**config.mk**
```make
export PLATFORM = ihp-sg13g2
export DESIGN_NAME = convergecast_tree_flat
export DESIGN_NICKNAME = d
export VERILOG_FILES = /design/src/rtl/convergecast_tree_if.sv /design/src/rtl/convergecast_tree.sv /design/src/flat_wrapper.sv
export SDC_FILE = /design/constraint.sdc
export NUM_CORES = 1
export LEC_CHECK = 0
export ABC_AREA = 1
export BUFFER_PORTS_ARGS = -buffer_cell sg13g2_buf_2
export CORE_MARGIN = 20
export CORE_UTILIZATION = 60
export CTS_BUF_LIST = sg13g2_buf_8 sg13g2_buf_16
export DETAILED_ROUTE_END_ITERATION = 16
export HOLD_SLACK_MARGIN = 0.1
export PLACE_DENSITY_LB_ADDON = 0.2
export SLEW_MARGIN = 20
export SYNTH_ARGS = -nofsm -noshare
export SYNTH_HDL_FRONTEND = slang
export SYNTH_SLANG_ARGS = --single-unit
export TNS_END_PERCENT = 5
```
**constraint.sdc**
```tcl
create_clock -name clk -period 13.3 [get_ports clk]
set_input_delay 1.33 -clock clk [delete_from_list [all_inputs] [get_ports clk]]
set_output_delay 1.33 -clock clk [all_outputs]
set_load 0.02 [all_outputs]
```
**src/rtl/convergecast_tree_if.sv**
```systemverilog
// Report-gathering bus between the reporting array and the convergecast tree.
// The array side (master) drives the per-node reports; the tree (slave)
// returns the root result.
interface convergecast_tree_if #(
   parameter int VALUE_WIDTH = 16,
   parameter int NODES       = 11
);
   localparam int INDEX_WIDTH = (NODES > 1) ? $clog2(NODES) : 1;

   logic                   in_valid;
   logic                   clear;
   logic [NODES-1:0]       present;
   logic [VALUE_WIDTH-1:0] values [NODES];

   logic                   out_valid;
   logic                   out_present;
   logic [VALUE_WIDTH-1:0] out_value;
   logic [INDEX_WIDTH-1:0] out_index;

   modport master (
      output in_valid, clear, present, values,
      input  out_valid, out_present, out_value, out_index
   );

   modport slave (
      input  in_valid, clear, present, values,
      output out_valid, out_present, out_value, out_index
   );
endinterface

```
**src/rtl/convergecast_tree.sv**
```systemverilog
// Pipelined MAX_FANOUT-ary min-reduction tree. Every node offers a report
// (present flag + value); the root returns the present report with the
// smallest value, lower node index winning ties. One register stage per
// level; the valid bit travels alongside the data.
module convergecast_tree #(
   parameter int VALUE_WIDTH = 16,
   parameter int MAX_FANOUT  = 5,
   parameter int NODES       = 11
) (
   input  logic                clk,
   input  logic                rst_n,
   convergecast_tree_if.slave  bus
);
   localparam int INDEX_WIDTH = (NODES > 1) ? $clog2(NODES) : 1;

   // Smallest L >= 1 with MAX_FANOUT**L >= NODES.
   function automatic int calc_levels();
      int     l;
      longint p;
      l = 1;
      p = longint'(MAX_FANOUT);
      while (p < longint'(NODES)) begin
         p = p * longint'(MAX_FANOUT);
         l = l + 1;
      end
      return l;
   endfunction

   // Entry count held by stage k; level_cnt(-1) is the raw node count.
   function automatic int level_cnt(int k);
      int c;
      c = NODES;
      for (int i = 0; i <= k; i++) begin
         c = (c + MAX_FANOUT - 1) / MAX_FANOUT;
      end
      return c;
   endfunction

   localparam int LEVELS = calc_levels();

   for (genvar k = 0; k < LEVELS; k++) begin : g_lvl
      localparam int NIN  = level_cnt(k - 1);
      localparam int NOUT = level_cnt(k);

      logic                   in_vld;
      logic [NIN-1:0]         in_pres;
      logic [VALUE_WIDTH-1:0] in_val [NIN];
      logic [INDEX_WIDTH-1:0] in_idx [NIN];

      logic                   vld_q, vld_d;
      logic [NOUT-1:0]        pres_q, pres_d;
      logic [VALUE_WIDTH-1:0] val_q [NOUT];
      logic [VALUE_WIDTH-1:0] val_d [NOUT];
      logic [INDEX_WIDTH-1:0] idx_q [NOUT];
      logic [INDEX_WIDTH-1:0] idx_d [NOUT];

      if (k == 0) begin : g_src
         // Stage 0 reads the raw reports; each carries its own node index.
         always_comb begin
            in_vld  = bus.in_valid;
            in_pres = bus.present;
            for (int i = 0; i < NIN; i++) begin
               in_val[i] = bus.values[i];
               in_idx[i] = INDEX_WIDTH'(i);
            end
         end
      end else begin : g_chain
         // Later stages read the previous stage registers.
         always_comb begin
            in_vld  = g_lvl[k-1].vld_q;
            in_pres = g_lvl[k-1].pres_q;
            for (int i = 0; i < NIN; i++) begin
               in_val[i] = g_lvl[k-1].val_q[i];
               in_idx[i] = g_lvl[k-1].idx_q[i];
            end
         end
      end

      // Merge each group of up to MAX_FANOUT children; missing or absent
      // children never win, and bubbles collapse to an all-zero entry.
      always_comb begin
         vld_d  = in_vld;
         pres_d = '0;
         for (int g = 0; g < NOUT; g++) begin
            val_d[g] = '0;
            idx_d[g] = '0;
            for (int c = 0; c < MAX_FANOUT; c++) begin
               if (g * MAX_FANOUT + c < NIN) begin
                  if (in_pres[g*MAX_FANOUT+c] &&
                      (!pres_d[g] ||
                       (in_val[g*MAX_FANOUT+c] < val_d[g]) ||
                       ((in_val[g*MAX_FANOUT+c] == val_d[g]) &&
                        (in_idx[g*MAX_FANOUT+c] < idx_d[g])))) begin
                     pres_d[g] = 1'b1;
                     val_d[g]  = in_val[g*MAX_FANOUT+c];
                     idx_d[g]  = in_idx[g*MAX_FANOUT+c];
                  end
               end
            end
            if (!in_vld) begin
               pres_d[g] = 1'b0;
               val_d[g]  = '0;
               idx_d[g]  = '0;
            end
         end
      end

      // Stage register; clear flushes the stage including this cycle's input.
      always_ff @(posedge clk or negedge rst_n) begin
         if (!rst_n) begin
            vld_q  <= 1'b0;
            pres_q <= '0;
            for (int g = 0; g < NOUT; g++) begin
               val_q[g] <= '0;
               idx_q[g] <= '0;
            end
         end else if (bus.clear) begin
            vld_q  <= 1'b0;
            pres_q <= '0;
            for (int g = 0; g < NOUT; g++) begin
               val_q[g] <= '0;
               idx_q[g] <= '0;
            end
         end else begin
            vld_q  <= vld_d;
            pres_q <= pres_d;
            for (int g = 0; g < NOUT; g++) begin
               val_q[g] <= val_d[g];
               idx_q[g] <= idx_d[g];
            end
         end
      end
   end

   assign bus.out_valid   = g_lvl[LEVELS-1].vld_q;
   assign bus.out_present = g_lvl[LEVELS-1].pres_q[0];
   assign bus.out_value   = g_lvl[LEVELS-1].val_q[0];
   assign bus.out_index   = g_lvl[LEVELS-1].idx_q[0];

endmodule

```
**src/flat_wrapper.sv**
```systemverilog
// flat-port wrapper written by rule: the top's interface ports become plain ports
module convergecast_tree_flat 
#(
   parameter int VALUE_WIDTH = 16,
   parameter int MAX_FANOUT  = 5,
   parameter int NODES       = 11
)
  (clk, rst_n, bus_in_valid, bus_clear, bus_present, bus_values, bus_out_valid, bus_out_present, bus_out_value, bus_out_index);
  convergecast_tree_if #(.VALUE_WIDTH(VALUE_WIDTH), .NODES(NODES)) bus_i ();
  input  logic clk;
  input  logic rst_n;
  input wire logic [$bits(bus_i.in_valid)-1:0] bus_in_valid;
  input wire logic [$bits(bus_i.clear)-1:0] bus_clear;
  input wire logic [$bits(bus_i.present)-1:0] bus_present;
  input wire logic [$bits(bus_i.values)-1:0] bus_values;
  output wire logic [$bits(bus_i.out_valid)-1:0] bus_out_valid;
  output wire logic [$bits(bus_i.out_present)-1:0] bus_out_present;
  output wire logic [$bits(bus_i.out_value)-1:0] bus_out_value;
  output wire logic [$bits(bus_i.out_index)-1:0] bus_out_index;
  assign bus_i.in_valid = bus_in_valid;
  assign bus_i.clear = bus_clear;
  assign bus_i.present = bus_present;
  assign bus_i.values = {>>{bus_values}};
  assign bus_out_valid = bus_i.out_valid;
  assign bus_out_present = bus_i.out_present;
  assign bus_out_value = bus_i.out_value;
  assign bus_out_index = bus_i.out_index;
  convergecast_tree #(.VALUE_WIDTH(VALUE_WIDTH), .MAX_FANOUT(MAX_FANOUT), .NODES(NODES)) u_core (.clk(clk), .rst_n(rst_n), .bus(bus_i));
endmodule
```
# ---- After elaboration in Yosys (flattened, before gate mapping)
# Index checks and enable logic that the tools add are counted.
dict set report classes {
  n_lt_le_gt_ge 19
  eq_ne 9
  n_reduce_logical 48
  muxes 61
}
# op count
set ops {}
lappend ops {{16-bit 2-to-1 mux} 19}
lappend ops {{16-bit < comparator} 10}
lappend ops {{16-bit == test} 9}
lappend ops {{48-bit 2-to-1 mux} 1}
lappend ops {{4-bit 2-to-1 mux} 9}
lappend ops {{1-bit 2-to-1 mux} 22}
lappend ops {{3-bit 2-to-1 mux} 7}
lappend ops {{1-bit logical AND} 19}
lappend ops {{1-bit logical OR} 19}
lappend ops {{11-bit 2-to-1 mux} 1}
lappend ops {{1-bit zero test} 10}
lappend ops {{4-bit < comparator} 2}
lappend ops {{3-bit < comparator, first input constant} 2}
lappend ops {{4-bit by 3-bit < comparator with 1-bit output, first input constant} 1}
lappend ops {{4-bit < comparator, first input constant} 1}
lappend ops {{2-bit 2-to-1 mux} 2}
lappend ops {{3-bit by 2-bit < comparator with 1-bit output, first input constant} 1}
lappend ops {{2-bit by 1-bit < comparator with 1-bit output, first input constant} 1}
lappend ops {{2-bit < comparator, first input constant} 1}
dict set report word_totals {
  output_inout_bits 22
  regBits 85
  elab_cells 149
  inputBits 191
}

# ---- Longest topological paths before layout
# Gate-level depths: netlist (run 1).
dict set report logic_depth {
  depth_word 23
  mapped_depth 74
  mapped_depth_nobuf 70
}

# ---- Worst setup path after synthesis (run 1)
# Ideal clock, no wire load.
dict set report synth_timing {
  path_kind {input to register}
  startpoint {in bus_present[0]}
  endpoint {reg u_core.g_lvl[0].val_q[38] (netlist bit)}
  t_required_ns 13.180
  path_buffers 10
  setup_ns 0.120
  path_stages 51
  slack_ns 8.064
  arrival_ns 5.116
  path_cell_list {buf_8 > buf_16 > nand2_2 > a22oi_1 > nor3_2 > nor3_1 > nand2_2 > nand2_2 > nand2_2 > nand2_2 > nand2_2 > buf_8 > buf_16 > o21ai_1 > inv_1 > nor2_2 > nor4_2 > a221oi_1 > (+15 left out) > nand2_2 > nand2_2 > buf_8 > buf_8 > nand2_2 > o21ai_1 > nor2_1 > nor4_2 > nand3b_1 > nor2_1 > nand2_2 > nand2_2 > nand2_2 > nand2_2 > buf_8 > buf_8 > nand3_1 > nand2_2}
}
dict set report synth_between {
  elab_chain_cells 22
  elab_cells_between_ends 42
  cone_classes {order compare: 7; eq/ne: 3; mux: 14; reduce/logical: 18}
}
# item line_no
set synth_lines {}
lappend synth_lines {{start, declared} flat_wrapper.sv:14} ;# input wire logic [$bits(bus_i.present)-1:0] bus_present;
lappend synth_lines {{16-bit 2-to-1 mux or 1-bit 2-to-1 mux (tied branches)} convergecast_tree.sv:89} ;# if (in_pres[g*MAX_FANOUT+c] &&
lappend synth_lines {{16-bit < comparator or 1-bit zero test (tied branches)} {convergecast_tree.sv:91, convergecast_tree.sv:90}}
lappend synth_lines {{1-bit logical OR} convergecast_tree.sv:90} ;# (!pres_d[g] ||
lappend synth_lines {{1-bit logical AND} convergecast_tree.sv:89}
lappend synth_lines {{16-bit 2-to-1 mux or 1-bit 2-to-1 mux (tied branches)} convergecast_tree.sv:89}
lappend synth_lines {{16-bit < comparator, or another cell as far along} convergecast_tree.sv:91} ;# (in_val[g*MAX_FANOUT+c] < val_d[g]) ||
lappend synth_lines {{1-bit logical OR or 1-bit logical AND (tied branches)} {convergecast_tree.sv:90, convergecast_tree.sv:92}}
lappend synth_lines {{1-bit logical OR} convergecast_tree.sv:91}
lappend synth_lines {{(+6 left out)} n/a}
lappend synth_lines {{16-bit 2-to-1 mux, or another cell as far along} convergecast_tree.sv:89}
lappend synth_lines {{16-bit < comparator, or another cell as far along} convergecast_tree.sv:91}
lappend synth_lines {{1-bit logical OR or 1-bit logical AND (tied branches)} {convergecast_tree.sv:90, convergecast_tree.sv:92}}
lappend synth_lines {{1-bit logical OR} convergecast_tree.sv:91}
lappend synth_lines {{1-bit logical AND} convergecast_tree.sv:89}
lappend synth_lines {{16-bit 2-to-1 mux (*)} convergecast_tree.sv:89}
lappend synth_lines {{16-bit 2-to-1 mux (*)} convergecast_tree.sv:100} ;# if (!in_vld) begin
lappend synth_lines {{48-bit 2-to-1 mux (*)} convergecast_tree.sv:117} ;# end else if (bus.clear) begin
lappend synth_lines {{end signal, assigned by index} convergecast_tree.sv:128} ;# val_q[g] <= val_d[g];
lappend synth_lines {{end, declared} convergecast_tree.sv:52} ;# logic [VALUE_WIDTH-1:0] val_q [NOUT];
# Mark *: on every way between the ends. The rest lies on a longest branch, timed or not.

# ---- Worst setup path in the final report (run 1)
dict set report layout_timing {
  startpoint {in bus_present[0]}
  endpoint {reg u_core.g_lvl[0].val_q[44] (netlist bit)}
}
# The elaborated chain is that of the path after synthesis.

==> flow_summary.toml, run 1 <==
[layout]
antenna_cells = 0
multi_input_area_sq_um = 9650
syn2layout_area_growth_pct = 13.7
drive_gt1_frac = 0.281
final_common_cell = "nand2_1"
instances_no_fill = 1611
final_cell_mix = "nand2_1, buf_2, inv_1"
nFillCells = 1408
ff_latch_area_sq_um = 3970
final_area_sq_um = 17900
layout.nets = 1789

[sta]
drv_fanout = 1
setup_viol = 0
worstMarginPinSlew_ns = 0.284
fin_setup_tns_ns = 0
period_needed_ns = 6.62
rsz0062_at_grt = "no"
report.final.slew_viol_count = 0
maxSlewHeadroom = 0.887
hold_violations = 0
hold_ws_ns = 0.306
finalClockSkew_ns = 0.0177
clock.fmax_ghz = 0.151
fin_crit_sh = 0.498

[critical_path]
reg2reg_slack_ns = 9.54
end_kind = "flop"
critPathMaxStageDelay_ns = 0.30
criticalPathCategory = "primary input to flop"
timing.critical_path.mode_cell = "nand2_2"
slowest_stage = "buf_1"
path_max_fanout = 8
required_ns = 13.47
crit_path_start_kind = "primary input"
crit_arrival_ns = 6.78

[grt]
grt_pass1_vias = 8943
antenna_found_initial = 0
overflow = 0
track_usage = 0.110
grt_pass1_wl_um = 53900
grt_max_degree = 17

[flow_run]
max_cap_viol_count = 0

[route]
drc = 0
drt-pass1-iter-count = 5
routed_wl_um = 34100
post_drt_wl_per_cell_um = 21.2
viasPerCell = 5.75
ant_nets = 0
num_vias = 9263
drt_iter0_drc = 547

[floorplan]
fp-row-count = 42
io_pins = 213
core_sq_um = 25700
die_area_sq_um = 40800
tapCellCount = 0
die_width_um = 202
dieHeight_um = 202
initial_core_util = 0.613

[yosys]
yosysUniqueCellTypes = 36
ys_seq_area_frac = 0.252
syn_inst = 1343
synth_nets = 1534
synth-seq-cells = 81
yosys_warnings = 1
synth_area_sq_um = 15700
syn_area_per_cell_sq_um = 11.7
yosys_most_used_dff = "dfrbpq_1"

[clock_network]
postCtsHoldBufs = 0
h-tree-depth = 4
cts_tree = "built"
clk_latency_ns = 0.30
cts_made_buffers = 17
cts_root_buf = "buf_8"
clkTransAtPathRegs_ns = 0.03
cts_setup_buffers = 0
clkSinkCount = 81
cts_resized = 0
cts_max_path_buffers = 2

[outcome]
outcome = "finished, violations left"
violations = "max-fanout violations"

[placement]
placed_area_sq_um = 17100
dp_hpwl_um = 29500
io_buffer_count = 212
gp_congestion = 0.624
dp.cells = 1579

[hold_path]
hold_class = "flop to flop"

[power_and_ir_drop]
p_total_mw = 0.852
ir_drop_v = 0.00133
p_leak_nw = 575
power_density_nw_per_um2 = 47.6
-- cells in the mapped netlist, types with 23 or more instances --
cell	number	area, sq um
a21oi_1	63	572
a22oi_1	38	412
dfrbpq_1	81	3970
inv_1	150	816
nand2_1	234	1700
nand2_2	148	1610
nand3_1	63	572
nor2_1	130	943
nor2_2	23	250
nor2b_1	44	399
o21ai_1	128	1160
-- stage by stage --
| step | utilization | setup slack (ns) |
|---|---|---|
| after floorplan | - | 8.06 |
| after global placement | 0.665 | 6.62 |
| after detailed placement | 0.665 | 6.46 |
| after CTS | 0.697 | 6.77 |
| after global routing | 0.697 | 6.07 |
| final | 0.697 | 6.68 |
-- report_power, final --
group	total (mW)	internal, mW	switching, mW
combinational	0.236	0.0935	0.143
clock	0.261	0.183	0.0773
sequential	0.355	0.349	0.00597
total	0.852	0.626	0.226
-- per-layer routing --
metal	global-route usage	up-vias	wire [um]
Metal5	0	-	21
Metal4	0.00796	2	2040
Metal3	0.169	302	14600
Metal2	0.275	4023	17400
Metal1	-	4936	-
-- final timing paths --
check | startpoint | to | cells past startpoint
min in group asynchronous | rst_n | u_core.bus.out_value[0]$_DFF_PN0_ | 1
min | u_core.g_lvl[0].val_q[2]$_DFF_PN0_ | u_core.bus.out_value[2]$_DFF_PN0_ | 2
max | bus_present[0] | u_core.g_lvl[0].val_q[44]$_DFF_PN0_ | 52
max reg2reg | u_core.g_lvl[0].pres_q[0]$_DFF_PN0_ | u_core.bus.out_value[0]$_DFF_PN0_ | 31
max in group asynchronous | rst_n | u_core.g_lvl[0].val_q[32]$_DFF_PN0_ | 4
min reg2reg | u_core.g_lvl[0].val_q[2]$_DFF_PN0_ | u_core.bus.out_value[2]$_DFF_PN0_ | 2
-- worst max-delay path, delay by kind of cell --
family / cells / cell delay [ns]
AO/OA/AOI/OAI: 7 / 0.75
buffers and inverters: 13 / 2.02
AND/OR/NAND/NOR: 32 / 2.65
-- sequential cells by signal, summed over array words and instances, names as in the netlist --
| name | count |
|---|---|
| u_core.g_lvl.vld_q | 1 |
| u_core.bus.out_index | 4 |
| u_core.bus.out_valid | 1 |
| u_core.g_lvl.idx_q | 8 |
| u_core.bus.out_present | 1 |
| u_core.bus.out_value | 16 |
| u_core.g_lvl.val_q | 48 |
| u_core.g_lvl.pres_q | 2 |
-- logic make-up after synthesis --
logic type | share of synthesized area
AND/OR/NAND/NOR | 0.449
flip-flops | 0.252
AO/OA/AOI/OAI | 0.162
XOR/XNOR | 0.00184
buffers and inverters | 0.135
-- area by class of cell --
type / count / area share
Multi-Input combinational cell: 1044 / 0.539
Sequential cell: 81 / 0.222
Timing Repair Buffer: 287 / 0.138
Inverter: 167 / 0.0549
Clock buffer: 17 / 0.0419
Clock inverter: 15 / 0.00456
Power figures use the tool's default switching activity.
==> run 2: changes to the inputs <==
--- a/config.mk
+++ b/config.mk
@@ -8,7 +8,7 @@
 export ABC_AREA = 1
 export BUFFER_PORTS_ARGS = -buffer_cell sg13g2_buf_2
 export CORE_MARGIN = 20
-export CORE_UTILIZATION = 60
+export CORE_UTILIZATION = 52
 export CTS_BUF_LIST = sg13g2_buf_8 sg13g2_buf_16
 export DETAILED_ROUTE_END_ITERATION = 16
 export HOLD_SLACK_MARGIN = 0.1
==> constraint.sdc (replaced) <==
create_clock -name clk -period 5.57 [get_ports clk]
set_input_delay 0.557 -clock clk [delete_from_list [all_inputs] [get_ports clk]]
set_output_delay 0.557 -clock clk [all_outputs]
set_load 0.02 [all_outputs]
==> run 2 against run 1 <==
Net effect:
- the run still ends with max-fanout violations unresolved
- via count shrank 1.7%
- count of clock-buffer cells in the layout is the same
- first-iteration DRC count shrank 31%
- critical endpoint is now u_core.g_lvl[0].val_q[26]$_DFF_PN0_
- largest cell class unchanged
==> flow_summary.toml, run 2 (synthesis results as in run 1) <==
[outcome]
outcome = "finished, violations left"
violations = "max-fanout violations"

[critical_path]
reg2regPathDepth = 25
end_kind = "flop"
crit_path_start_kind = "primary input"
cpLargestDelayFamily = "simple AND/OR/NAND/NOR gates"
path_max_fanout = 8
slowest_stage = "buf_1"
worstPathBufferInverterCount = 7
criticalPathCategory = "primary input to flop"
timing.critical_path.mode_cell = "nand2_2"
crit_arrival_ns = 5.29
cp.depth = 61
critPathMaxStageDelay_ns = 0.22
required_ns = 5.75

[clock_network]
clkTransAtPathRegs_ns = 0.03
h-tree-depth = 4
cts_root_buf = "buf_8"
clkSinkCount = 81
cts_max_path_buffers = 2
cts_made_buffers = 17
cts_tree = "built"
clk_latency_ns = 0.30
postCtsHoldBufs = 0

[grt]
antenna_found_initial = 0
grt_pass1_vias = 9124
overflow = 0
track_usage = 0.101
grt_pass1_wl_um = 54200
grt_max_degree = 17

[sta]
drv_fanout = 1
fin_crit_sh = 0.917
hold_violations = 0
maxSlewHeadroom = 0.887
hold_ws_ns = 0.318
worstMarginPinSlew_ns = 0.283
rsz0062_at_grt = "yes"
report.final.slew_viol_count = 0
finalClockSkew_ns = 0.00676
setup_slack_ns = 0.464
clock.fmax_ghz = 0.196
period_needed_ns = 5.11
setup_viol = 0

[floorplan]
io_pins = 213
tapCellCount = 0
die_width_um = 214
fp-row-count = 45
dieHeight_um = 214
initial_core_util = 0.533
core_sq_um = 29600
die_area_sq_um = 45800

[route]
drt_iter0_drc = 377
viasPerCell = 5.62
drc = 0
ant_nets = 0
drt-pass1-iter-count = 4
post_drt_wl_per_cell_um = 21.3
num_vias = 9103
routed_wl_um = 34600

[hold_path]
holdPathStages = 2
hold_class = "flop to flop"

[layout]
layout.nets = 1799
syn2layout_area_growth_pct = 14.7
final_core_util = 0.611
drive_gt1_frac = 0.292
regMostFlops = "u_core.g_lvl.val_q"
instances_no_fill = 1621
final_common_cell = "nand2_1"
final_cell_mix = "nand2_1, buf_2, inv_1"
antenna_cells = 0
largest_register_ffs = 48

[power_and_ir_drop]
power_density_nw_per_um2 = 113
ir_drop_v = 0.00306
p_leak_nw = 806

[flow_run]
max_cap_viol_count = 0

[placement]
dp.cells = 1585
gp_congestion = 0.625
io_buffer_count = 212
post-place-ws_ns = 0.0238
dp_hpwl_um = 30100
[run 2: per-stage QoR]
stage | setup TNS (ns) | cell area, sq um | total power [mW]
2_1_floorplan | 0 | 15700 | 1.31
3_3_place_gp | 0 | 17200 | 1.41
3_5_place_dp | 0 | 17200 | 1.42
4_1_cts | 0 | 18000 | 2.05
5_1_grt | -0.0318 | 18100 | 2.15
6_report | 0 | 18100 | 2.05
[run 2: worst register-to-register path, delay by kind of cell, from the launching register on]
kind / cells / stage delay [ns]
AND/OR/NAND/NOR: 16 / 2.18
buffers and inverters: 4 / 0.65
AO/OA/AOI/OAI: 5 / 0.51
flip-flops: 1 / 0.22
[run 2: repair_timing]
action	in CTS	in global routing
setup buffers	0	4
endpoints found under the setup margin	0	35
gates resized for setup	0	13
[run 2: power breakdown]
| group | internal [mW] | total [mW] | switching (mW) |
|---|---|---|---|
| combinational | 0.231 | 0.573 | 0.342 |
| clock | 0.437 | 0.625 | 0.187 |
| sequential | 0.833 | 0.848 | 0.0149 |
[run 2: path summary, 6_finish.rpt]
path | start | end | slack, ns
hold / removal | u_core.g_lvl[0].val_q[10]$_DFF_PN0_ | u_core.bus.out_value[10]$_DFF_PN0_ | 0.32
max in group asynchronous | rst_n | u_core.g_lvl[0].val_q[23]$_DFF_PN0_ | 3.92
setup / recovery | bus_present[5] | u_core.g_lvl[0].val_q[26]$_DFF_PN0_ | 0.46
min in group asynchronous | rst_n | u_core.bus.out_value[5]$_DFF_PN0_ | 0.43
hold reg to reg | u_core.g_lvl[0].val_q[10]$_DFF_PN0_ | u_core.bus.out_value[10]$_DFF_PN0_ | 0.32
setup reg to reg | u_core.g_lvl[0].pres_q[0]$_DFF_PN0_ | u_core.bus.out_value[0]$_DFF_PN0_ | 1.90
[run 2: layout make-up]
| type | instances | area, sq um |
|---|---|---|
| Sequential cell | 81 | 3970 |
| Fill cell | 1746 | 11500 |
| Timing Repair Buffer | 297 | 2620 |
| Inverter | 167 | 983 |
| Clock buffer | 17 | 749 |
| Multi-Input combinational cell | 1044 | 9660 |
| Clock inverter | 15 | 81.6 |
[run 2: layer usage]
metal	global-route usage	up-vias	part of all wire	routed length [um]
Metal5	0	-	0.00012	4
Metal4	0.00507	2	0.044	1520
Metal2	0.240	3953	0.50	17300
Metal3	0.166	190	0.45	15700
Metal1	-	4958	-	-
==> run 3: changes to the inputs <==
--- a/config.mk
+++ b/config.mk
@@ -13,6 +13,7 @@
 export DETAILED_ROUTE_END_ITERATION = 16
 export HOLD_SLACK_MARGIN = 0.1
 export PLACE_DENSITY_LB_ADDON = 0.2
+export REMOVE_ABC_BUFFERS = 1
 export SLEW_MARGIN = 20
 export SYNTH_ARGS = -nofsm -noshare
 export SYNTH_HDL_FRONTEND = slang
==> run 3 against run 2 <==
Net effect:
- the flow still finishes with violations (max-fanout violations)
- sequential power barely moved
- first-iteration DRC count up 12%
- flip-flop and latch count stayed put
- non-clock buffer count up 3
- count of clock-buffer cells in the layout did not move
- power barely moved
- design area is 0.16% higher
- setup slack better by 0.042 ns
- sequential share of layout area barely moved
- core utilization increased by 0.098 points
- largest power group unchanged
==> flow_summary.toml, run 3 (synthesis results as in run 1) <==
[sta]
rsz0062_at_grt = "yes"
maxSlewHeadroom = 0.902
clock.fmax_ghz = 0.197
fin_crit_sh = 0.909
hold_ws_ns = 0.301
finalClockSkew_ns = 0.00579
setup_viol = 0
report.final.slew_viol_count = 0
period_needed_ns = 5.06
drv_fanout = 1
setup_slack_ns = 0.506
fin_setup_tns_ns = 0
hold_violations = 0
worstMarginPinSlew_ns = 0.246

[power_and_ir_drop]
p_total_mw = 2.05
ir_drop_v = 0.00370
p_leak_nw = 809
power_density_nw_per_um2 = 113

[floorplan]
core_sq_um = 29600
initial_core_util = 0.533
fp-row-count = 45
tapCellCount = 0
dieHeight_um = 214
die_area_sq_um = 45800
die_width_um = 214
io_pins = 213

[critical_path]
slowest_stage = "nor4_1"
reg2reg_slack_ns = 1.75
reg2reg_to = "u_core.bus.out_value[8]$_DFF_PN0_"
crit_path_start_kind = "primary input"
end_kind = "flop"
critPathMaxStageDelay_ns = 0.20
required_ns = 5.74
path_max_fanout = 8
criticalPathCategory = "primary input to flop"
rr_startpoint = "u_core.g_lvl[0].pres_q[0]$_DFF_PN0_"
reg2regPathDepth = 30
crit_arrival_ns = 5.24
timing.critical_path.mode_cell = "nand2_2"

[layout]
final_cell_mix = "nand2_1, buf_2, inv_1"
regMostFlops = "u_core.g_lvl.val_q"
drive_gt1_frac = 0.292
antenna_cells = 0
layout.nets = 1802
syn2layout_area_growth_pct = 14.9
instances_no_fill = 1624
final_common_cell = "nand2_1"
final_area_sq_um = 18100
final_core_util = 0.612
nFillCells = 1730
largest_register_ffs = 48

[grt]
grt_max_degree = 17
antenna_found_initial = 0
grt_pass1_wl_um = 54700
overflow = 0
grt_pass1_vias = 9134
track_usage = 0.101

[route]
ant_nets = 0
routed-wl-metal3_um = 15500
post_drt_wl_per_cell_um = 21.5
highest_layer = "Metal4"
viasPerCell = 5.64
routed_wl_um = 34900
metal4WireLength_um = 1610
wl_metal2_um = 17800
num_vias = 9161
drc = 0
drt_iter0_drc = 422
drt-pass1-iter-count = 5

[clock_network]
clkSinkCount = 81
cts_tree = "built"
clk_latency_ns = 0.30
clkTransAtPathRegs_ns = 0.03
h-tree-depth = 4
cts_root_buf = "buf_8"
cts_made_buffers = 17
cts_max_path_buffers = 2

[flow_run]
max_cap_viol_count = 0

[hold_path]
hold_class = "flop to flop"
holdPathEnd = "u_core.bus.out_value[0]$_DFF_PN0_"
holdPathStages = 2
hold_start = "u_core.g_lvl[0].vld_q$_DFF_PN0_"

[outcome]
violations = "max-fanout violations"
outcome = "finished, violations left"

[placement]
io_buffer_count = 212
dp.cells = 1589
dp_hpwl_um = 30400
placed_area_sq_um = 17200
post-place-ws_ns = 0.134
gp_congestion = 0.617
==> run 3: cell types whose count changed in the layout (fill, tap and decap cells not counted), sizes merged <==
cell / delta
buf: +3
==> run 3: routing by layer <==
layer,track usage,vias to the layer above
Metal1,-,4978
Metal2,0.244,4005
Metal3,0.164,178
Metal4,0.00682,0
Metal5,0,-
==> run 3: power breakdown <==
group	internal, mW	switching [mW]	total (mW)
clock	0.437	0.184	0.622
combinational	0.233	0.344	0.577
sequential	0.833	0.0151	0.848
total	1.50	0.543	2.05
==> run 3: worst max-delay path: cells and delay by family <==
kind / cells / cell delay [ns]
simple gates: 48 / 2.98
compound gates: 4 / 0.45
buf+inv: 10 / 1.22
==> run 3: cell type report <==
| class | count | area (sq um) | share of cell area |
|---|---|---|---|
| clock buffers | 17 | 749 | 0.0414 |
| clock inverters | 15 | 81.6 | 0.00451 |
| inverters | 167 | 983 | 0.0543 |
| multi-input cells | 1044 | 9650 | 0.533 |
| flip-flops and latches | 81 | 3970 | 0.219 |
| repair buffers | 300 | 2660 | 0.147 |
==> run 3: worst max-delay path by stage <==
stage	slack (ns)	from	depth (start not counted)	to
5_1_grt	-0.01	bus_present[0]	74	u_core.g_lvl[0].val_q[39]$_DFF_PN0_
4_1_cts	0.44	bus_present[0]	59	u_core.g_lvl[0].val_q[39]$_DFF_PN0_
2_1_floorplan	0.54	bus_values[80]	66	u_core.g_lvl[0].idx_q[5]$_DFF_PN0_
3_5_place_dp	0.13	bus_present[5]	50	u_core.g_lvl[0].val_q[26]$_DFF_PN0_
3_3_place_gp	0.27	bus_present[0]	58	u_core.g_lvl[0].val_q[32]$_DFF_PN0_
6_report	0.51	bus_present[0]	62	u_core.g_lvl[0].val_q[39]$_DFF_PN0_
==> run 3: timing repair <==
item / 4_1_cts / 5_1_grt
setup buffers: 0 / 3
resized for setup: 0 / 10
endpoints found under the setup margin: 0 / 31
hold buffers: 0 / 0
